`src/rtl/billiard_pkg.sv`:
```
// Shared types and constants for the billiard shot sequencer.
package billiard_pkg;

    localparam int unsigned SPEED_W = 11;
    localparam int unsigned POWER_W = 6;
    localparam int unsigned AIM_W   = 3;

    typedef enum logic [2:0] {
        ST_AIM,
        ST_CHARGE,
        ST_FIRE,
        ST_ROLLING,
        ST_SETTLE
    } state_t;

    // Unit direction vector; each component is -1, 0 or +1, Y positive downward.
    typedef struct packed {
        logic signed [1:0] dx;
        logic signed [1:0] dy;
    } dir_t;

    // Aim code to direction: E, NE, N, NW, W, SW, S, SE.
    function automatic dir_t dir_lookup(input logic [AIM_W-1:0] code);
        dir_t d;
        d.dx = 2'sd0;
        d.dy = 2'sd0;
        case (code)
            3'd0: begin d.dx =  2'sd1; d.dy =  2'sd0; end
            3'd1: begin d.dx =  2'sd1; d.dy = -2'sd1; end
            3'd2: begin d.dx =  2'sd0; d.dy = -2'sd1; end
            3'd3: begin d.dx = -2'sd1; d.dy = -2'sd1; end
            3'd4: begin d.dx = -2'sd1; d.dy =  2'sd0; end
            3'd5: begin d.dx = -2'sd1; d.dy =  2'sd1; end
            3'd6: begin d.dx =  2'sd0; d.dy =  2'sd1; end
            default: begin d.dx = 2'sd1; d.dy = 2'sd1; end
        endcase
        return d;
    endfunction

    // Apply a unit direction component to an unsigned speed magnitude.
    function automatic logic signed [SPEED_W-1:0] scale_axis(
        input logic signed [1:0]   unit,
        input logic [SPEED_W-1:0]  mag
    );
        logic signed [SPEED_W-1:0] r;
        r = '0;
        if (unit == 2'sd1)
            r = $signed(mag);
        else if (unit == -2'sd1)
            r = $signed(SPEED_W'(0) - mag);
        return r;
    endfunction

endpackage

```
`src/rtl/power_ramp.sv`:
```
// Saturating, frame-gated shot power counter with synchronous clear.
module power_ramp #(
    parameter int unsigned WIDTH   = 6,
    parameter int unsigned MAX_VAL = 63
) (
    input  logic             clk,
    input  logic             rst,
    input  logic             clear,
    input  logic             enable,
    input  logic             frame,
    output logic [WIDTH-1:0] value
);

    // Clear wins over counting; counting stops at MAX_VAL.
    always_ff @(posedge clk or posedge rst) begin
        if (rst)
            value <= '0;
        else if (clear)
            value <= '0;
        else if (enable && frame && (value < WIDTH'(MAX_VAL)))
            value <= value + WIDTH'(1);
    end

endmodule

```
`src/rtl/shot_sequencer.sv`:
```
// Shot sequencer: aim, charge power, launch the cue ball, wait for the table
// to settle and decide the next player.
// Optional feature: define SHOT_TIMEOUT_EN to abort long rolls with forceStop
// after ROLL_TIMEOUT frames.
module shot_sequencer
    import billiard_pkg::*;
#(
    parameter int unsigned NUM_BALLS     = 4,
    parameter int unsigned MAX_POWER     = 63,
    parameter int unsigned SPEED_SCALE   = 4,
    parameter int unsigned SETTLE_FRAMES = 15,
    parameter int unsigned ROLL_TIMEOUT  = 1023
) (
    input  logic                      clk,
    input  logic                      resetN,
    input  logic                      startOfFrame,
    input  logic                      shootKey,
    input  logic [AIM_W-1:0]          aimDir,
    input  logic [NUM_BALLS-1:0]      ballMoving,
    input  logic                      cuePocketed,
    input  logic                      ballPocketed,
    output logic                      launchPulse,
    output logic signed [SPEED_W-1:0] launchXspeed,
    output logic signed [SPEED_W-1:0] launchYspeed,
    output logic [POWER_W-1:0]        power,
    output logic                      playerTurn,
    output logic                      turnDone,
    output logic                      foul,
    output logic                      respawnCue,
    output logic                      forceStop
);

    localparam int unsigned SET_W = $clog2(SETTLE_FRAMES + 1);

    state_t                    state_q, state_d;
    logic [AIM_W-1:0]          aim_q, aim_d;
    logic [SET_W-1:0]          settle_q, settle_d;
    logic                      scratch_q, scratch_d;
    logic                      object_q, object_d;
    logic                      player_d;
    logic                      launch_d, turn_done_d, foul_d, respawn_d;
    logic signed [SPEED_W-1:0] xs_d, ys_d;
    logic                      clear_power, charge_en;
    logic                      end_turn, scratch_now, object_now;
    logic                      timeout_c;
    logic [SPEED_W-1:0]        mag;
    dir_t                      dir;

    power_ramp #(
        .WIDTH   (POWER_W),
        .MAX_VAL (MAX_POWER)
    ) u_power_ramp (
        .clk    (clk),
        .rst    (resetN),
        .clear  (clear_power),
        .enable (charge_en),
        .frame  (startOfFrame),
        .value  (power)
    );

    assign mag = SPEED_W'(power) * SPEED_W'(SPEED_SCALE);
    assign dir = dir_lookup(aim_q);

`ifdef SHOT_TIMEOUT_EN
    localparam int unsigned TO_W = $clog2(ROLL_TIMEOUT + 1);

    logic [TO_W-1:0] timer_q;
    logic            in_play;

    assign in_play   = (state_q == ST_ROLLING) || (state_q == ST_SETTLE);
    assign timeout_c = in_play && startOfFrame && ((timer_q + TO_W'(1)) == TO_W'(ROLL_TIMEOUT));

    // Frames spent rolling/settling; idle at zero outside play.
    always_ff @(posedge clk or posedge resetN) begin
        if (resetN)
            timer_q <= '0;
        else if (!in_play || timeout_c)
            timer_q <= '0;
        else if (startOfFrame)
            timer_q <= timer_q + TO_W'(1);
    end

    // Abort strobe to the movers, aligned with the turn-end pulses.
    always_ff @(posedge clk or posedge resetN) begin
        if (resetN)
            forceStop <= 1'b0;
        else
            forceStop <= timeout_c;
    end
`else
    // Timeout limit has no effect in this build.
    logic unused_timeout_cfg;
    assign unused_timeout_cfg = (ROLL_TIMEOUT == 0);
    assign timeout_c = 1'b0;
    assign forceStop = 1'b0;
`endif

    // State and registered outputs.
    always_ff @(posedge clk or posedge resetN) begin
        if (resetN) begin
            state_q      <= ST_AIM;
            aim_q        <= '0;
            settle_q     <= '0;
            scratch_q    <= 1'b0;
            object_q     <= 1'b0;
            playerTurn   <= 1'b0;
            launchPulse  <= 1'b0;
            launchXspeed <= '0;
            launchYspeed <= '0;
            turnDone     <= 1'b0;
            foul         <= 1'b0;
            respawnCue   <= 1'b0;
        end else begin
            state_q      <= state_d;
            aim_q        <= aim_d;
            settle_q     <= settle_d;
            scratch_q    <= scratch_d;
            object_q     <= object_d;
            playerTurn   <= player_d;
            launchPulse  <= launch_d;
            launchXspeed <= xs_d;
            launchYspeed <= ys_d;
            turnDone     <= turn_done_d;
            foul         <= foul_d;
            respawnCue   <= respawn_d;
        end
    end

    // Next-state and next-output decode.
    always_comb begin
        state_d     = state_q;
        aim_d       = aim_q;
        settle_d    = settle_q;
        scratch_d   = scratch_q;
        object_d    = object_q;
        player_d    = playerTurn;
        launch_d    = 1'b0;
        xs_d        = '0;
        ys_d        = '0;
        turn_done_d = 1'b0;
        foul_d      = 1'b0;
        respawn_d   = 1'b0;
        clear_power = 1'b0;
        charge_en   = 1'b0;
        end_turn    = 1'b0;
        scratch_now = scratch_q | cuePocketed;
        object_now  = object_q | ballPocketed;

        case (state_q)
            ST_AIM: begin
                if (shootKey) begin
                    state_d     = ST_CHARGE;
                    aim_d       = aimDir;
                    clear_power = 1'b1;
                end
            end
            ST_CHARGE: begin
                // A release on a frame edge suppresses that frame's increment.
                charge_en = shootKey;
                if (!shootKey)
                    state_d = ST_FIRE;
            end
            ST_FIRE: begin
                if (power != '0) begin
                    launch_d = 1'b1;
                    xs_d     = scale_axis(dir.dx, mag);
                    ys_d     = scale_axis(dir.dy, mag);
                    settle_d = '0;
                    state_d  = ST_ROLLING;
                end else begin
                    state_d = ST_AIM;
                end
            end
            ST_ROLLING: begin
                scratch_d = scratch_now;
                object_d  = object_now;
                if (startOfFrame && (ballMoving == '0)) begin
                    settle_d = SET_W'(1);
                    state_d  = ST_SETTLE;
                end
            end
            ST_SETTLE: begin
                scratch_d = scratch_now;
                object_d  = object_now;
                if (startOfFrame) begin
                    if (|ballMoving) begin
                        settle_d = '0;
                        state_d  = ST_ROLLING;
                    end else if ((settle_q + SET_W'(1)) >= SET_W'(SETTLE_FRAMES)) begin
                        end_turn = 1'b1;
                    end else begin
                        settle_d = settle_q + SET_W'(1);
                    end
                end
            end
            default: state_d = ST_AIM;
        endcase

        if (timeout_c)
            end_turn = 1'b1;

        // Turn end: scratch beats a pocketed object ball, otherwise turn passes.
        if (end_turn) begin
            state_d     = ST_AIM;
            settle_d    = '0;
            scratch_d   = 1'b0;
            object_d    = 1'b0;
            turn_done_d = 1'b1;
            if (scratch_now) begin
                foul_d    = 1'b1;
                respawn_d = 1'b1;
                player_d  = ~playerTurn;
            end else if (!object_now) begin
                player_d = ~playerTurn;
            end
        end
    end

endmodule

```
`config.mk`:
```
export PLATFORM = asap7
export DESIGN_NAME = shot_sequencer
export DESIGN_NICKNAME = d
export VERILOG_FILES = /design/src/rtl/billiard_pkg.sv /design/src/rtl/power_ramp.sv /design/src/rtl/shot_sequencer.sv
export SDC_FILE = /design/constraint.sdc
export NUM_CORES = 1
export LEC_CHECK = 0
export BUFFER_PORTS_ARGS = -buffer_cell BUFx2_ASAP7_75t_R
export CORE_ASPECT_RATIO = 0.5
export CORE_UTILIZATION = 45
export CORNER = TC
export CTS_BUF_LIST = BUFx2_ASAP7_75t_R
export CTS_CLUSTER_SIZE = 25
export DETAILED_ROUTE_END_ITERATION = 6
export PLACE_DENSITY = 0.8
export RECOVER_POWER = 25
export SLEW_MARGIN = 10
export SYNTH_ARGS = -nofsm -noshare
export SYNTH_HDL_FRONTEND = slang
export SYNTH_SLANG_ARGS = --single-unit
```
`constraint.sdc`:
```
# times in ps, capacitances in fF
create_clock -name clk -period 780 [get_ports clk]
set_input_delay 39 -clock clk [delete_from_list [all_inputs] [get_ports clk]]
set_output_delay 39 -clock clk [all_outputs]
set_load 3 [all_outputs]
```
`asap7_excerpts/config.mk`:
```
# Some lines of asap7/config.mk
# The design's config.mk overrides what is set with ?=.
export DONT_USE_CELLS          = *x1p*_ASAP7* *xp*_ASAP7*
export DONT_USE_CELLS          += SDF* ICG*
export IO_PLACER_H             ?= M4
export IO_PLACER_V             ?= M5
export MIN_ROUTING_LAYER       ?= M2
export MIN_CLK_ROUTING_LAYER   ?= M4
export MAX_ROUTING_LAYER       ?= M7
```
`asap7_excerpts/tech.lef`:
```
# Some lines of asap7/lef/asap7_tech_1x_201209.lef
LAYER M1
  TYPE ROUTING ;
  DIRECTION VERTICAL ;
  PITCH 0.036 ;
  WIDTH 0.018 ;
END M1
LAYER M2
  TYPE ROUTING ;
  DIRECTION HORIZONTAL ;
  WIDTH 0.018 ;
  PITCH 0.045 0.036 ;
END M2
LAYER M3
  TYPE ROUTING ;
  DIRECTION VERTICAL ;
  PITCH 0.036 ;
  WIDTH 0.018 ;
END M3
LAYER M4
  TYPE ROUTING ;
  DIRECTION HORIZONTAL ;
  PITCH 0.048 ;
  WIDTH 0.024 ;
END M4
LAYER M5
  TYPE ROUTING ;
  DIRECTION VERTICAL ;
  PITCH 0.048 ;
  WIDTH 0.024 ;
END M5
LAYER M6
  TYPE ROUTING ;
  DIRECTION HORIZONTAL ;
  PITCH 0.064 ;
  WIDTH 0.032 ;
END M6
LAYER M7
  TYPE ROUTING ;
  DIRECTION VERTICAL ;
  PITCH 0.064 ;
  WIDTH 0.032 ;
  TYPE ROUTING ;
  DIRECTION VERTICAL ;
END M7
# Some lines of asap7/lef/asap7sc7p5t_28_R_1x_220121a.lef
SITE asap7sc7p5t
  CLASS CORE ;
  SIZE 0.054 BY 0.270 ;
END asap7sc7p5t
```
`asap7_excerpts/setRC.tcl`:
```
# Some lines of asap7/setRC.tcl
# kohm/um and fF/um, for estimates until the routed wires are extracted.
set_layer_rc -layer M2 -resistance 4.62311E-02 -capacitance 1.84542E-01
set_layer_rc -layer M3 -resistance 3.63251E-02 -capacitance 1.53955E-01
set_layer_rc -layer M4 -resistance 2.03083E-02 -capacitance 1.89434E-01
set_layer_rc -layer M5 -resistance 1.93005E-02 -capacitance 1.71593E-01
set_layer_rc -layer M6 -resistance 1.18619E-02 -capacitance 1.76146E-01
set_layer_rc -layer M7 -resistance 1.25311E-02 -capacitance 1.47030E-01
set_wire_rc -signal -resistance 3.23151E-02 -capacitance 1.73323E-01
set_wire_rc -clock -resistance 5.13971E-02 -capacitance 1.44549E-01
```
`asap7_excerpts/cells.lib`:
```
/* An excerpt, not the whole library; the values are those that the flow read. It holds, for a
   selection of cell families, the type with the most total area after synthesis (run 1). Some cells
   of the worst setup path after layout (run 1) are included. Delay tables are given for some arcs
   of that path, cut to the rows and columns near its slews and loads. Of an arc's conditions, only
   those that set its delay on the path are kept. All files have the units and conditions of the
   first. Other cells, attributes and tables are omitted. */
/* asap7/lib/NLDM/asap7sc7p5t_AO_RVT_TT_nldm_211120.lib.gz */
library (asap7sc7p5t_AO_RVT_TT_nldm_211120) {
  delay_model : table_lookup;
  capacitive_load_unit (1,ff);
  leakage_power_unit : "1pW";
  time_unit : "1ps";
  voltage_unit : "1V";
  nom_temperature : 25;
  nom_voltage : 0.7;
  operating_conditions (PVT_0P7V_25C) {
    process : 1;
    temperature : 25;
    voltage : 0.7;
  }
  lu_table_template (delay_template_7x7_x1) {
    variable_1 : input_net_transition;
    variable_2 : total_output_net_capacitance;
  }
  cell (AO32x2_ASAP7_75t_R) {
    area : 0.13122;
    pin (Y) {
      direction : output;
      function : "(A1 * A2 * A3) + (B1 * B2)";
      max_capacitance : 92.16;
      timing () {
        related_pin : "B1";
        timing_sense : positive_unate;
        timing_type : combinational;
        when : "(A1 * A2 * !A3 * B2)";
        cell_rise (delay_template_7x7_x1) {
          index_1 ("5, 10, 20, 40");
          index_2 ("1.44, 2.88, 5.76");
          values ( \
            "28.1721, 32.6174, 39.8888", \
            "29.8177, 34.1495, 41.4104", \
            "32.9062, 37.3414, 44.5996", \
            "39.1005, 43.525, 50.7748" \
          );
        }
      }
    }
    pin (A1) {
      direction : input;
      capacitance : 0.508399;
    }
    pin (A2) {
      direction : input;
      capacitance : 0.416656;
    }
    pin (A3) {
      direction : input;
      capacitance : 0.463995;
    }
    pin (B1) {
      direction : input;
      capacitance : 0.444464;
    }
    pin (B2) {
      direction : input;
      capacitance : 0.401344;
    }
  }
}
/* asap7/lib/NLDM/asap7sc7p5t_INVBUF_RVT_TT_nldm_220122.lib.gz */
library (asap7sc7p5t_INVBUF_RVT_TT_nldm_211120) {
  cell (INVx1_ASAP7_75t_R) {
    area : 0.04374;
    leakage_power () {
      value : 51.1588;
    }
    pin (Y) {
      direction : output;
      function : "!A";
      max_capacitance : 46.08;
    }
    pin (A) {
      direction : input;
      capacitance : 0.619928;
    }
  }
}
/* asap7/lib/NLDM/asap7sc7p5t_SEQ_RVT_TT_nldm_220123.lib */
library (asap7sc7p5t_SEQ_RVT_TT_nldm_220123) {
  lu_table_template (delay_template_7x7) {
    variable_1 : input_net_transition;
    variable_2 : total_output_net_capacitance;
  }
  cell (DFFASRHQNx1_ASAP7_75t_R) {
    area : 0.37908;
    leakage_power () {
      value : 288.555;
    }
    pin (QN) {
      direction : output;
      function : "IQN";
      max_capacitance : 46.08;
      timing () {
        related_pin : "CLK";
        timing_sense : non_unate;
        timing_type : rising_edge;
        cell_rise (delay_template_7x7) {
          index_1 ("20, 40");
          index_2 ("2.88, 5.76, 11.52");
          values ( \
            "70.0939, 84.197, 108.496", \
            "75.668, 89.7751, 114.05" \
          );
        }
      }
    }
    pin (CLK) {
      direction : input;
      capacitance : 0.462899;
    }
    pin (D) {
      direction : input;
      capacitance : 0.561679;
    }
    pin (RESETN) {
      direction : input;
      capacitance : 0.73979;
    }
    pin (SETN) {
      direction : input;
      capacitance : 1.07945;
    }
    ff (IQN,IQNN) {
      clear : "!SETN";
      clocked_on : "CLK";
      next_state : "!D";
      preset : "!RESETN";
    }
  }
}
/* asap7/lib/NLDM/asap7sc7p5t_SIMPLE_RVT_TT_nldm_211120.lib.gz */
library (asap7sc7p5t_SIMPLE_RVT_TT_nldm_211120) {
  lu_table_template (delay_template_7x7_x1) {
    variable_1 : input_net_transition;
    variable_2 : total_output_net_capacitance;
  }
  cell (AND3x1_ASAP7_75t_R) {
    area : 0.08748;
    pin (Y) {
      direction : output;
      function : "(A * B * C)";
      max_capacitance : 46.08;
      timing () {
        related_pin : "C";
        timing_sense : positive_unate;
        timing_type : combinational;
        cell_rise (delay_template_7x7_x1) {
          index_1 ("20, 40");
          index_2 ("0.72, 1.44");
          values ( \
            "26.0358, 29.7683", \
            "28.9377, 32.7618" \
          );
        }
      }
    }
    pin (A) {
      direction : input;
      capacitance : 0.589755;
    }
    pin (B) {
      direction : input;
      capacitance : 0.553015;
    }
    pin (C) {
      direction : input;
      capacitance : 0.55229;
    }
  }
  cell (AND4x2_ASAP7_75t_R) {
    area : 0.11664;
    pin (Y) {
      direction : output;
      function : "(A * B * C * D)";
      max_capacitance : 92.16;
      timing () {
        related_pin : "A";
        timing_sense : positive_unate;
        timing_type : combinational;
        cell_rise (delay_template_7x7_x1) {
          index_1 ("40, 80, 160, 320");
          index_2 ("2.88, 5.76, 11.52");
          values ( \
            "46.9299, 54.574, 67.6223", \
            "55.9796, 63.7898, 76.9806", \
            "69.2081, 76.9927, 90.1852", \
            "87.5364, 95.6727, 108.818" \
          );
        }
      }
    }
    pin (A) {
      direction : input;
      capacitance : 0.594102;
    }
    pin (B) {
      direction : input;
      capacitance : 0.551155;
    }
    pin (C) {
      direction : input;
      capacitance : 0.548683;
    }
    pin (D) {
      direction : input;
      capacitance : 0.565816;
    }
  }
  cell (OR2x2_ASAP7_75t_R) {
    area : 0.08748;
    pin (Y) {
      direction : output;
      function : "(A) + (B)";
      max_capacitance : 92.16;
      timing () {
        related_pin : "B";
        timing_sense : positive_unate;
        timing_type : combinational;
        cell_rise (delay_template_7x7_x1) {
          index_1 ("10, 20");
          index_2 ("5.76, 11.52, 23.04");
          values ( \
            "29.118, 40.7352, 63.635", \
            "32.3602, 43.7692, 66.8108" \
          );
        }
      }
    }
    pin (A) {
      direction : input;
      capacitance : 0.506717;
    }
    pin (B) {
      direction : input;
      capacitance : 0.520764;
    }
  }
  cell (OR3x1_ASAP7_75t_R) {
    area : 0.08748;
    leakage_power () {
      value : 98.7865;
    }
    pin (Y) {
      direction : output;
      function : "(A) + (B) + (C)";
      max_capacitance : 46.08;
    }
    pin (A) {
      direction : input;
      capacitance : 0.591509;
    }
    pin (B) {
      direction : input;
      capacitance : 0.553062;
    }
    pin (C) {
      direction : input;
      capacitance : 0.553348;
    }
  }
}
```
-- Cells and area after synthesis (run 1), for the excerpt's cell types
- cells by type (cell type ; count ; total area (um^2)):
    DFFASRHQNx1 ; 36 ; 13.647
    INVx1 ; 38 ; 1.662
    OR3x1 ; 14 ; 1.225
    AND3x1 ; 12 ; 1.050
    OR2x2 ; 4 ; 0.350
    AO32x2 ; 2 ; 0.262
    AND4x2 ; 1 ; 0.117
    types not in the excerpt (31) ; 124 ; 12.947
    total ; 231 ; 31.260

-- Worst setup path after layout (run 1), arc by arc
Extracted parasitics: loads include the wires, and delays are computed at the effective capacitance, not at the whole load.
- path kind: reg-to-reg
- clock arrival at the launching flip-flop: 52.7 ps
- arc by arc (cell type ; timing arc ; transitions ; wire delay to the input (ps) ; slew at the input (ps) ; output load (fF) ; arc delay (ps) ; arrival at the output (ps)):
    DFFASRHQNx1 ; CLK->QN ; rise->rise ; 0.0 ; 34.9 ; 7.65 ; 96.0 ; 148.6
    AND4x2 ; A->Y ; rise->rise ; 0.8 ; 81.7 ; 4.58 ; 60.7 ; 210.1
    AND3x1 ; C->Y ; rise->rise ; 0.4 ; 33.1 ; 0.69 ; 27.7 ; 238.2
    OR2x2 ; B->Y ; rise->rise ; 0.0 ; 13.5 ; 6.48 ; 31.2 ; 269.5
    AO22x2 ; B2->Y ; rise->rise ; 1.2 ; 34.0 ; 1.32 ; 29.5 ; 300.2
    AO32x2 ; B1->Y ; rise->rise ; 0.1 ; 12.6 ; 0.84 ; 28.8 ; 329.1
- data arrival time: 329.2 ps
- required time: 816.6 ps
- setup slack: 487.4 ps

==> summary.md, run 1 <==
| Metric | Value |
|---|---|
| Main combinational cell family by area after synthesis | simple AND/OR/NAND/NOR gates |
| Largest net degree at the start of global routing | 37 |
| Clock transition at the registers of the reported paths | 35 ps |
| Minimum clock period | 293 ps |
| Most frequent cells after synthesis | 38 x INVx1, 36 x DFFASRHQNx1, 14 x OR3x1 |
| Final GP Congestion | 0.518 |
| Clock Latency Late Sink | 53 ps |
| CP max FO | 10 |
| Area grow syn2layout | 14.6% |
| Hold_buf cts | 0 |
| Wire length on M4 | 51 um |
| Dpl cell area | 35.1 um2 |
| Initial Util | 0.470 |
| PwrDens | 5600 mW/mm2 |
| Cells after Synth | 231 |
| Netlist Area Pre-Place | 31.3 um2 |
| Nets@finish | 312 |
| Leading area contributor after synthesis | DFFASRHQNx1 |
| Fmax | 3420 MHz |
| Die X | 13.8 um |
| Synth cell types | 38 |
| Startpoint Class | register |
| Resized cells post-CTS | 0 |
| Xor and xnor area share after synthesis | 0.0364 |
| Core Util, Final | 0.539 |
| Syn Area/Cell | 0.135 um2 |
| Slew @ Worst Pin | 163 ps |
| Global Route Usage Sum | 0.0671 |
| Final period util | 0.375 |
| Setup-failing EPs final | 0 |
| Worst hold path type | in -> reg |
| Residual DRC | 0 |
| Dpl ws | 497 ps |
| WP data arrival | 329 ps |
| Number of nets still failing antenna checks after routing | 0 |
| Predominant post-synthesis flop cell | DFFASRHQNx1 |
| Yosys top cell area share | 0.437 |
| Sequential share of the synthesized area | 0.437 |
| CTS Sinks | 36 |
| Setup repair bufs after CTS | 0 |
| #FFs+latches synth | 36 |
| WL M3 | 282 um |
| Die area | 109 um2 |
| Clk root buf | BUFx2 |
| Max-cap violations | 0 |
| Drt first-iter violations | 68 |
| Max Slew Vio Count | 0 |
| Number of global-route vias before repair | 2,088 |
| Final setup TNS | 0 ps |
| Design Area, Final | 35.8 um2 |
| M2 wire length | 209 um |
| Static Leak | 25.7 nW |
| Worst Setup SP | u_power_ramp.value[0]$_DFFE_PP0P_ |
| RSZ-0062 raised after global routing | false |
| Hold path start | cuePocketed |
| ANT cells | 0 |
| Setup Crit Path Kind | reg -> reg |
| Post-synthesis simple-gate area fraction | 0.223 |
| R2R Path Start | u_power_ramp.value[0]$_DFFE_PP0P_ |
| Max VDD drop | 0.00187 V |
| Final hold violations | 0 |
| Routed length per instance | 1.66 um |
| DR vias | 2,232 |
| Worst Slack Setup Final | 487 ps |
| CP Capture Type | register |
| TritonCTS Buffers | 5 |
| CP required | 817 ps |
| Skew final | 5.64 ps |
| Pre-antenna DRT Iters | 3 |
| Buffers on Ports | 41 |
| Synth area leaders | DFFASRHQNx1 44%, INVx1 5.3%, OR3x1 3.9% |
| Row cnt | 21 |
| Fill cell count | 348 |
| Final WL | 568 um |
| Drt via density | 6.53 |
| Adder-cell share of the synthesized area | 0 |
| Die height | 7.89 um |
| Top-count cell post-synth | INVx1 |
| IO Pins | 47 |
| Area of the core | 66.4 um2 |
| Outcome | finished, final reports clean |
| Fraction of the mapped netlist area in compound gates | 0.170 |
| Longest Clk Path Bufs | 2 |
| Slew HR | 0.492 |
| Ys async rst share | 1.00 |
| Post-DP HPWL | 438 um |
| Global-route wire length before repair | 947 um |
| Proportion of layout cells with a drive suffix above 1 | 0.333 |
| Fin Hold WS | 3.56 ps |
| CTS tree | built |
| # H-tree levels | 2 |
| Grt ovf | 0 |
| Synth warnings | 1 |
registers in the layout, summed over array words and instances (netlist names):
register            flops
launchXspeed            7
launchYspeed            7
u_power_ramp.value      6
settle_q                4
aim_q                   3
state_q                 3
launchPulse             1
object_q                1
playerTurn              1
respawnCue              1
scratch_q               1
turnDone                1
critical path, stage by stage, from the launching register on:
cell	delay, ps
DFFASRHQNx1	96
AND4x2	61
AND3x1	28
OR2x2	31
AO22x2	30
AO32x2	29
metal layers:
| layer | share of wire | GRT usage | vias up |
|---|---|---|---|
| M4 | 0.090 | 0.0243 | 36 |
| M7 | 0 | 0 | - |
| M3 | 0.50 | 0.143 | 156 |
| M1 | - | - | 845 |
| M2 | 0.37 | 0.138 | 1195 |
| M5 | 0.044 | 0.0227 | 0 |
| M6 | 0 | 0 | 0 |
metrics by stage:
stage	cells	power, mW
after floorplan	270	0.170
after global placement	331	0.172
after detailed placement	331	0.174
after CTS	339	0.200
after global routing	342	0.208
final	342	0.201
cells in the final DEF (no fill, tap or decap), drive strengths merged, types with 3 or more instances in the layout:
master	instances
INV	45
NAND2	12
AOI21	10
OR5	4
AND4	5
AO21	10
AND2	5
TIEHI	36
OA211	6
OR4	3
XNOR2	5
NOR2	7
OR2	6
BUF	50
OA21	11
OR3	14
OAI21	4
AND3	13
DFFASRHQN	36
TIELO	5
final timing paths:
| path | cells after the start | end | slack [ps] |
|---|---|---|---|
| max in group asynchronous | 3 | aim_q[2]$_DFFE_PP0P_ | 710 |
| worst min-delay path | 3 | respawnCue$_DFF_PP0_ | 4 |
| worst min register to register | 1 | respawnCue$_DFF_PP0_ | 57 |
| min in group asynchronous | 3 | scratch_q$_DFFE_PP0P_ | 32 |
| worst max register to register | 5 | settle_q[1]$_DFFE_PP0P_ | 487 |
| worst max-delay path | 5 | settle_q[1]$_DFFE_PP0P_ | 487 |
cell type report:
| type | instances | area, um2 | area share |
|---|---|---|---|
| Inverter | 42 | 1.90 | 0.0529 |
| Tap cell | 42 | 1.22 | 0.0342 |
| Tie cell | 41 | 1.79 | 0.0501 |
| Sequential cell | 36 | 13.6 | 0.381 |
| Multi-Input combinational cell | 128 | 13.4 | 0.375 |
| Clock inverter | 3 | 0.190 | 0.00529 |
| Clock buffer | 5 | 0.365 | 0.0102 |
| Timing Repair Buffer | 45 | 3.28 | 0.0916 |
cells by family after synthesis:
family                 count (synthesis)
AO/OA/AOI/OAI                         48
flip-flops                            36
AND/OR/NAND/NOR                       73
buffers and inverters                 65
XOR/XNOR                               7
other                                  2
power breakdown:
part	total, mW	switching (mW)	internal (mW)
registers	0.0703	0.0197	0.0506
clock network	0.0264	0.0186	0.00773
logic	0.104	0.0540	0.0500
total	0.201	0.0923	0.108
No activity file was read; power rests on OpenSTA's default activity.
==> run 2, diff against run 1 <==
--- a/config.mk
+++ b/config.mk
@@ -5,6 +5,7 @@
 export SDC_FILE = /design/constraint.sdc
 export NUM_CORES = 1
 export LEC_CHECK = 0
+export ABC_AREA = 1
 export BUFFER_PORTS_ARGS = -buffer_cell BUFx2_ASAP7_75t_R
 export CORE_ASPECT_RATIO = 0.5
 export CORE_UTILIZATION = 45
==> constraint.sdc (replaced) <==
# times in ps, capacitances in fF
create_clock -name clk -period 270 [get_ports clk]
set_input_delay 13.5 -clock clk [delete_from_list [all_inputs] [get_ports clk]]
set_output_delay 13.5 -clock clk [all_outputs]
set_load 3 [all_outputs]
==> run 2 against run 1 <==
  * Die area grew 7.9%
  * Clock-buffer cell count is the same
  * Flip-flop and latch count is the same
  * Critical endpoint is now playerTurn$_DFFE_PP0P_
  * Sequential share of layout area shrank 6.1 points
  * Largest cell class is now multi-input combinational cells
  * Sequential power grew to 2.8 times the previous value
  * Wire length grew 6.7%
  * Highest routed layer unchanged
==> summary.md, run 2 <==
| Metric | Value |
|---|---|
| Outcome | finished, final reports clean |
| Biggest regs | launchXspeed (7), launchYspeed (7), u_power_ramp.value (6) |
| Global Route Usage Sum | 0.0650 |
| Worst Slack Setup Final | 3.11 ps |
| TritonCTS Buffers | 5 |
| Final GP Congestion | 0.500 |
| Dpl ws | -1.37 ps |
| Number of global-route vias before repair | 2,338 |
| Setup Crit Path Kind | reg -> reg |
| #FFs+latches synth | 36 |
| Syn Area/Cell | 0.131 um2 |
| Area of the core | 73.1 um2 |
| Fin Hold WS | 5.40 ps |
| Storage element area | 13.6 um2 |
| CP required | 308 ps |
| DR vias | 2,390 |
| Routed length per instance | 1.46 um |
| # H-tree levels | 2 |
| Number of nets still failing antenna checks after routing | 0 |
| Die X | 14.4 um |
| Clk root buf | BUFx2 |
| Top-count cell post-synth | INVx1 |
| Area of the multi-input gates | 16.9 um2 |
| Max Slew Vio Count | 0 |
| Startpoint Class | register |
| Commonest cells after routing, fill and taps aside | 58 x BUFx2, 46 x INVx1, 36 x NAND2x1, 36 x DFFASRHQNx1, 36 x TIEHIx1 |
| Sequential share of the synthesized area | 0.397 |
| Predominant post-synthesis flop cell | DFFASRHQNx1 |
| Final period util | 0.988 |
| Grt ovf | 0 |
| CTS tree | built |
| Ys async rst share | 1.00 |
| ANT cells | 0 |
| Slew HR | 0.474 |
| Die area | 117 um2 |
| Drt first-iter violations | 27 |
| Proportion of layout cells with a drive suffix above 1 | 0.340 |
| Post-DP HPWL | 487 um |
| Netlist Area Pre-Place | 34.4 um2 |
| Die height | 8.18 um |
| Final WL | 606 um |
| Static Leak | 32.9 nW |
| Area grow syn2layout | 24.1% |
| Synth cell types | 31 |
| Leading area contributor after synthesis | DFFASRHQNx1 |
| Buffers on Ports | 41 |
| IO Pins | 47 |
| Largest net degree at the start of global routing | 37 |
| Minimum clock period | 267 ps |
| Yosys top cell area share | 0.397 |
| Clock transition at the registers of the reported paths | 38 ps |
| PwrDens | 18,500 mW/mm2 |
| Synth area leaders | DFFASRHQNx1 40%, NAND2x1 9.4%, NOR2x1 8.4% |
| Final hold violations | 0 |
| Setup-failing EPs final | 0 |
| Design Area, Final | 42.6 um2 |
| Fmax | 3750 MHz |
| Dpl cell area | 40.5 um2 |
| Final setup TNS | 0 ps |
| Skew final | 5.62 ps |
| CP Capture Type | register |
| Residual DRC | 0 |
| Commonest non-fill, non-tap cell in the layout | BUFx2 |
| Pre-antenna DRT Iters | 2 |
| Fin cells | 415 |
| WP data arrival | 305 ps |
| Worst hold path type | in -> reg |
| Max-cap violations | 0 |
| Max VDD drop | 0.00637 V |
| Synth warnings | 1 |
| Longest Clk Path Bufs | 2 |
| Nets@finish | 383 |
| Most frequent cells after synthesis | 46 x INVx1, 37 x NAND2x1, 36 x DFFASRHQNx1 |
| Fill cell count | 375 |
| CP max FO | 4 |
| CTS Sinks | 36 |
| Clock Latency Late Sink | 54 ps |
| Post-placement cell count | 388 |
| Initial Util | 0.470 |
| Global-route wire length before repair | 1010 um |
| Row cnt | 22 |
| Slew @ Worst Pin | 168 ps |
| Cells after Synth | 263 |
| Drt via density | 5.76 |
## run 2: cell types whose count changed after synthesis, sizes merged, moves of 6 or more
cell,before,now
AND3,13,5
BUF,23,16
INV,42,51
NAND2,12,43
NOR2,7,33
OA21,11,5
OAI21,4,16
OR2,6,0
OR3,14,2
XOR2,2,8
## run 2: cell type report
type / count / area share
tie: 41 / 0.0421
clock inverter: 3 / 0.00513
sequential: 36 / 0.320
inverter: 51 / 0.0574
multi-input combinational: 158 / 0.397
tap: 44 / 0.0301
timing repair buffer: 77 / 0.140
clock buffer: 5 / 0.00855
## run 2: power breakdown
group	switching, mW	internal, mW	total (mW)	leakage [nW]
registers	0.0310	0.164	0.195	5.42
logic	0.305	0.207	0.513	26.9
clock network	0.0568	0.0232	0.0800	0.571
total	0.393	0.395	0.788	32.9
## run 2: kinds of logic (layout without fill, tap and decap cells)
family | count (synthesis) | count (layout) | share of synthesized area
and+or+nand+nor | 103 | 103 | 0.301
buffers and inverters | 67 | 136 | 0.110
AOI/OAI and AO/OA | 46 | 46 | 0.147
DFF | 36 | 36 | 0.397
xor gates and xnor gates | 9 | 9 | 0.0420
other | 2 | 41 | 0.00255
## run 2: repair_timing
item	4_1_cts	5_1_grt
pin swaps	0	2
setup endpoints to repair	7	7
endpoints found under the hold margin	42	0
hold buffers	11	0
setup buffers	3	5
gates resized for setup	1	1
## run 2: final timing paths
| path | from | to | slack [ps] | cells after the start |
|---|---|---|---|---|
| max | state_q[0]$_DFFE_PP0P_ | playerTurn$_DFFE_PP0P_ | 3 | 6 |
| min | aimDir[0] | aim_q[0]$_DFFE_PP0P_ | 5 | 4 |
| max reg2reg | state_q[0]$_DFFE_PP0P_ | playerTurn$_DFFE_PP0P_ | 3 | 6 |
| min reg2reg | object_q$_DFFE_PP0P_ | object_q$_DFFE_PP0P_ | 57 | 1 |
| max in group asynchronous | resetN | u_power_ramp.value[5]$_DFFE_PP0P_ | 208 | 4 |
| min in group asynchronous | resetN | playerTurn$_DFFE_PP0P_ | 21 | 4 |
## run 2: critical path, stage by stage (launching register included)
cell         delay [ps]
DFFASRHQNx1          76
BUFx3                32
NAND3x1              36
NOR2x1               23
NAND2x1              31
NOR2x1               18
XOR2x2               34
## run 2: stage by stage
stage                      util  power (mW)
after CTS                 0.577       0.779
after global routing      0.583       0.820
after global placement    0.554       0.681
after floorplan               -       0.609
final                     0.583       0.788
after detailed placement  0.554       0.690
## run 2: per-layer routing
metal	GRT usage	wire [um]	vias to the layer above
M4	0.0210	56	37
M5	0.0266	34	0
M6	0	0	0
M7	0	0	-
M1	-	-	961
M3	0.140	318	132
M2	0.130	196	1260
==> run 3, diff against run 2 <==
--- a/config.mk
+++ b/config.mk
@@ -8,12 +8,13 @@
 export ABC_AREA = 1
 export BUFFER_PORTS_ARGS = -buffer_cell BUFx2_ASAP7_75t_R
 export CORE_ASPECT_RATIO = 0.5
-export CORE_UTILIZATION = 45
+export CORE_UTILIZATION = 40
 export CORNER = TC
 export CTS_BUF_LIST = BUFx2_ASAP7_75t_R
 export CTS_CLUSTER_SIZE = 25
 export DETAILED_ROUTE_END_ITERATION = 6
-export PLACE_DENSITY = 0.8
+export GPL_TIMING_DRIVEN = 0
+export PLACE_DENSITY = 0.74
 export RECOVER_POWER = 25
 export SLEW_MARGIN = 10
 export SYNTH_ARGS = -nofsm -noshare
==> run 3 against run 2 <==
  * Critical path depth grew 3
  * Total power grew 5.3%
  * First-iteration DRC count shrank 19%
  * Clock power shrank 2%
  * Non-clock buffer count grew 13
  * Setup slack gained 3.3 ps
  * Flip-flop and latch count is the same
  * Utilization shrank 3.2 points
  * Sequential share of layout area shrank 1.5 points
  * Die area grew 10%
==> summary.md, run 3 (synthesized netlist as in run 2, its figures left out) <==
| Metric | Value |
|---|---|
| RSZ-0062 raised after global routing | false |
| Final period util | 0.976 |
| Residual DRC | 0 |
| Most Crowded Layer GR | M2 |
| Row cnt | 23 |
| Commonest non-fill, non-tap cell in the layout | BUFx2 |
| Slew HR | 0.744 |
| TritonCTS Buffers | 5 |
| Area of the core | 81.2 um2 |
| GR Util M4 | 0.0189 |
| Setup-failing EPs final | 0 |
| Slowest CP cell | DFFASRHQNx1 |
| Final WL | 602 um |
| Nets@finish | 396 |
| CP top delay family | simple AND/OR/NAND/NOR gates |
| Commonest cells after routing, fill and taps aside | 71 x BUFx2, 45 x INVx1, 36 x DFFASRHQNx1, 36 x TIEHIx1, 31 x NOR2x1 |
| Psw | 0.404 mW |
| Initial Util | 0.423 |
| Clock Latency Late Sink | 54 ps |
| Final GP Congestion | 0.489 |
| Clock transition at the registers of the reported paths | 33 ps |
| Post-DP HPWL | 480 um |
| CP required | 309 ps |
| Fmax | 3790 MHz |
| Storage element area | 13.6 um2 |
| Number of global-route vias before repair | 2,335 |
| Sw frac | 0.487 |
| Max VDD drop | 0.00778 V |
| Max-cap violations | 0 |
| CTS tree | built |
| WP data arrival | 302 ps |
| Proportion of layout cells with a drive suffix above 1 | 0.388 |
| Flop pwr share | 0.227 |
| Core Util, Final | 0.551 |
| Worst Slack Setup Final | 6.37 ps |
| Design Area, Final | 44.7 um2 |
| Buf+Inv Stages, Crit Path | 4 |
| Global-route wire length before repair | 1010 um |
| Outcome | finished, final reports clean |
| CP cell instances | INVx3 > AND3x4 > INVx8 > AOI21x1 > BUFx6f > INVx5 > NAND2x2 > NAND2x2 > NAND2x2 |
| ANT cells | 0 |
| Number of nets still failing antenna checks after routing | 0 |
| M2 usage | 0.125 |
| DR vias | 2,437 |
| Drt first-iter violations | 22 |
| PwrDens | 18,600 mW/mm2 |
| Pint | 0.425 mW |
| Final hold violations | 0 |
| GR Util M3 | 0.121 |
| Worst hold path type | in -> async |
| Post-placement cell count | 391 |
| Most frequent CP cell | NAND2x2 |
| Largest net degree at the start of global routing | 16 |
| # H-tree levels | 2 |
| Longest Clk Path Bufs | 2 |
| Logic pwr share | 0.678 |
| Max Slew Vio Count | 0 |
| Skew final | 5.80 ps |
| Static Leak | 35.7 nW |
| Drt via density | 5.67 |
| Minimum clock period | 264 ps |
| Routed length per instance | 1.40 um |
| Largest stage delay on the critical path | 83 ps |
| CP max FO | 6 |
| Register-to-register setup slack | 6 ps |
| Biggest regs | launchXspeed (7), launchYspeed (7), u_power_ramp.value (6) |
| CP Capture Type | register |
| Die X | 15.1 um |
| Dpl ws | -24.0 ps |
| Fill cell count | 399 |
| Global Route Usage Sum | 0.0591 |
| Buffers on Ports | 41 |
| Slew @ Worst Pin | 81.9 ps |
| Grt ovf | 0 |
| Final setup TNS | 0 ps |
| Area of the multi-input gates | 17.6 um2 |
| CTS Sinks | 36 |
| Die height | 8.55 um |
| Setup Crit Path Kind | reg -> reg |
| Die area | 129 um2 |
| IO Pins | 47 |
| Fin cells | 430 |
| Clock share of power | 0.095 |
| Clk root buf | BUFx2 |
| Pre-antenna DRT Iters | 3 |
| Area grow syn2layout | 30.0% |
| Dpl cell area | 40.8 um2 |
| Startpoint Class | register |
## run 3: per-layer routing
metal  vias to the layer above  part of all wire  routed length (um)
M7                           -                 0                   0
M6                           0                 0                   0
M5                           0             0.047                  28
M4                          37             0.075                  45
M3                         111              0.51                 306
M2                        1302              0.37                 222
M1                         987                 -                   -
## run 3: worst min-delay path: cells and delay by family
kind,cells,cell delay (ps)
buffers and inverters,4,83
## run 3: power by group through the flow
stage | combinational (mW) | sequential, mW | clock [mW]
final | 0.562 | 0.189 | 0.0786
after global routing | 0.588 | 0.191 | 0.0844
after CTS | 0.514 | 0.189 | 0.0798
after detailed placement | 0.481 | 0.197 | 0
after global placement | 0.474 | 0.196 | 0
after floorplan | 0.415 | 0.193 | 0
## run 3: final cells by class
class	count	area share
sequential	36	0.305
clock inverter	2	0.00294
multi-input combinational	158	0.393
clock buffer	6	0.00979
tie	41	0.0401
tap	46	0.0300
buffer	16	0.0303
timing repair buffer	74	0.132
inverter	51	0.0561
## run 3: metrics by stage
step                hold WS, ps  power, mW
detailed placement         36.0      0.677
finish                     5.33      0.830
CTS                        3.44      0.783
global route               3.75      0.863
floorplan                  21.4      0.609
global placement           38.2      0.670
## run 3: final timing paths
| kind | cells after the start | from | endpoint |
|---|---|---|---|
| worst max register to register | 9 | state_q[1]$_DFFE_PP0P_ | settle_q[0]$_DFFE_PP0P_ |
| max in group asynchronous | 6 | resetN | launchYspeed[3]$_DFF_PP0_ |
| min in group clk | 4 | aimDir[2] | aim_q[2]$_DFFE_PP0P_ |
| worst max-delay path | 9 | state_q[1]$_DFFE_PP0P_ | settle_q[0]$_DFFE_PP0P_ |
| worst min register to register | 1 | object_q$_DFFE_PP0P_ | object_q$_DFFE_PP0P_ |
| worst min-delay path | 4 | resetN | launchPulse$_DFF_PP0_ |
## run 3: timing repair
item	in CTS	in global routing
resized for setup	3	16
gates cloned	0	0
setup endpoints to repair	11	12
hold buffers	12	0
setup buffers	8	11
pin swaps	4	8
hold endpoints to repair	15	0
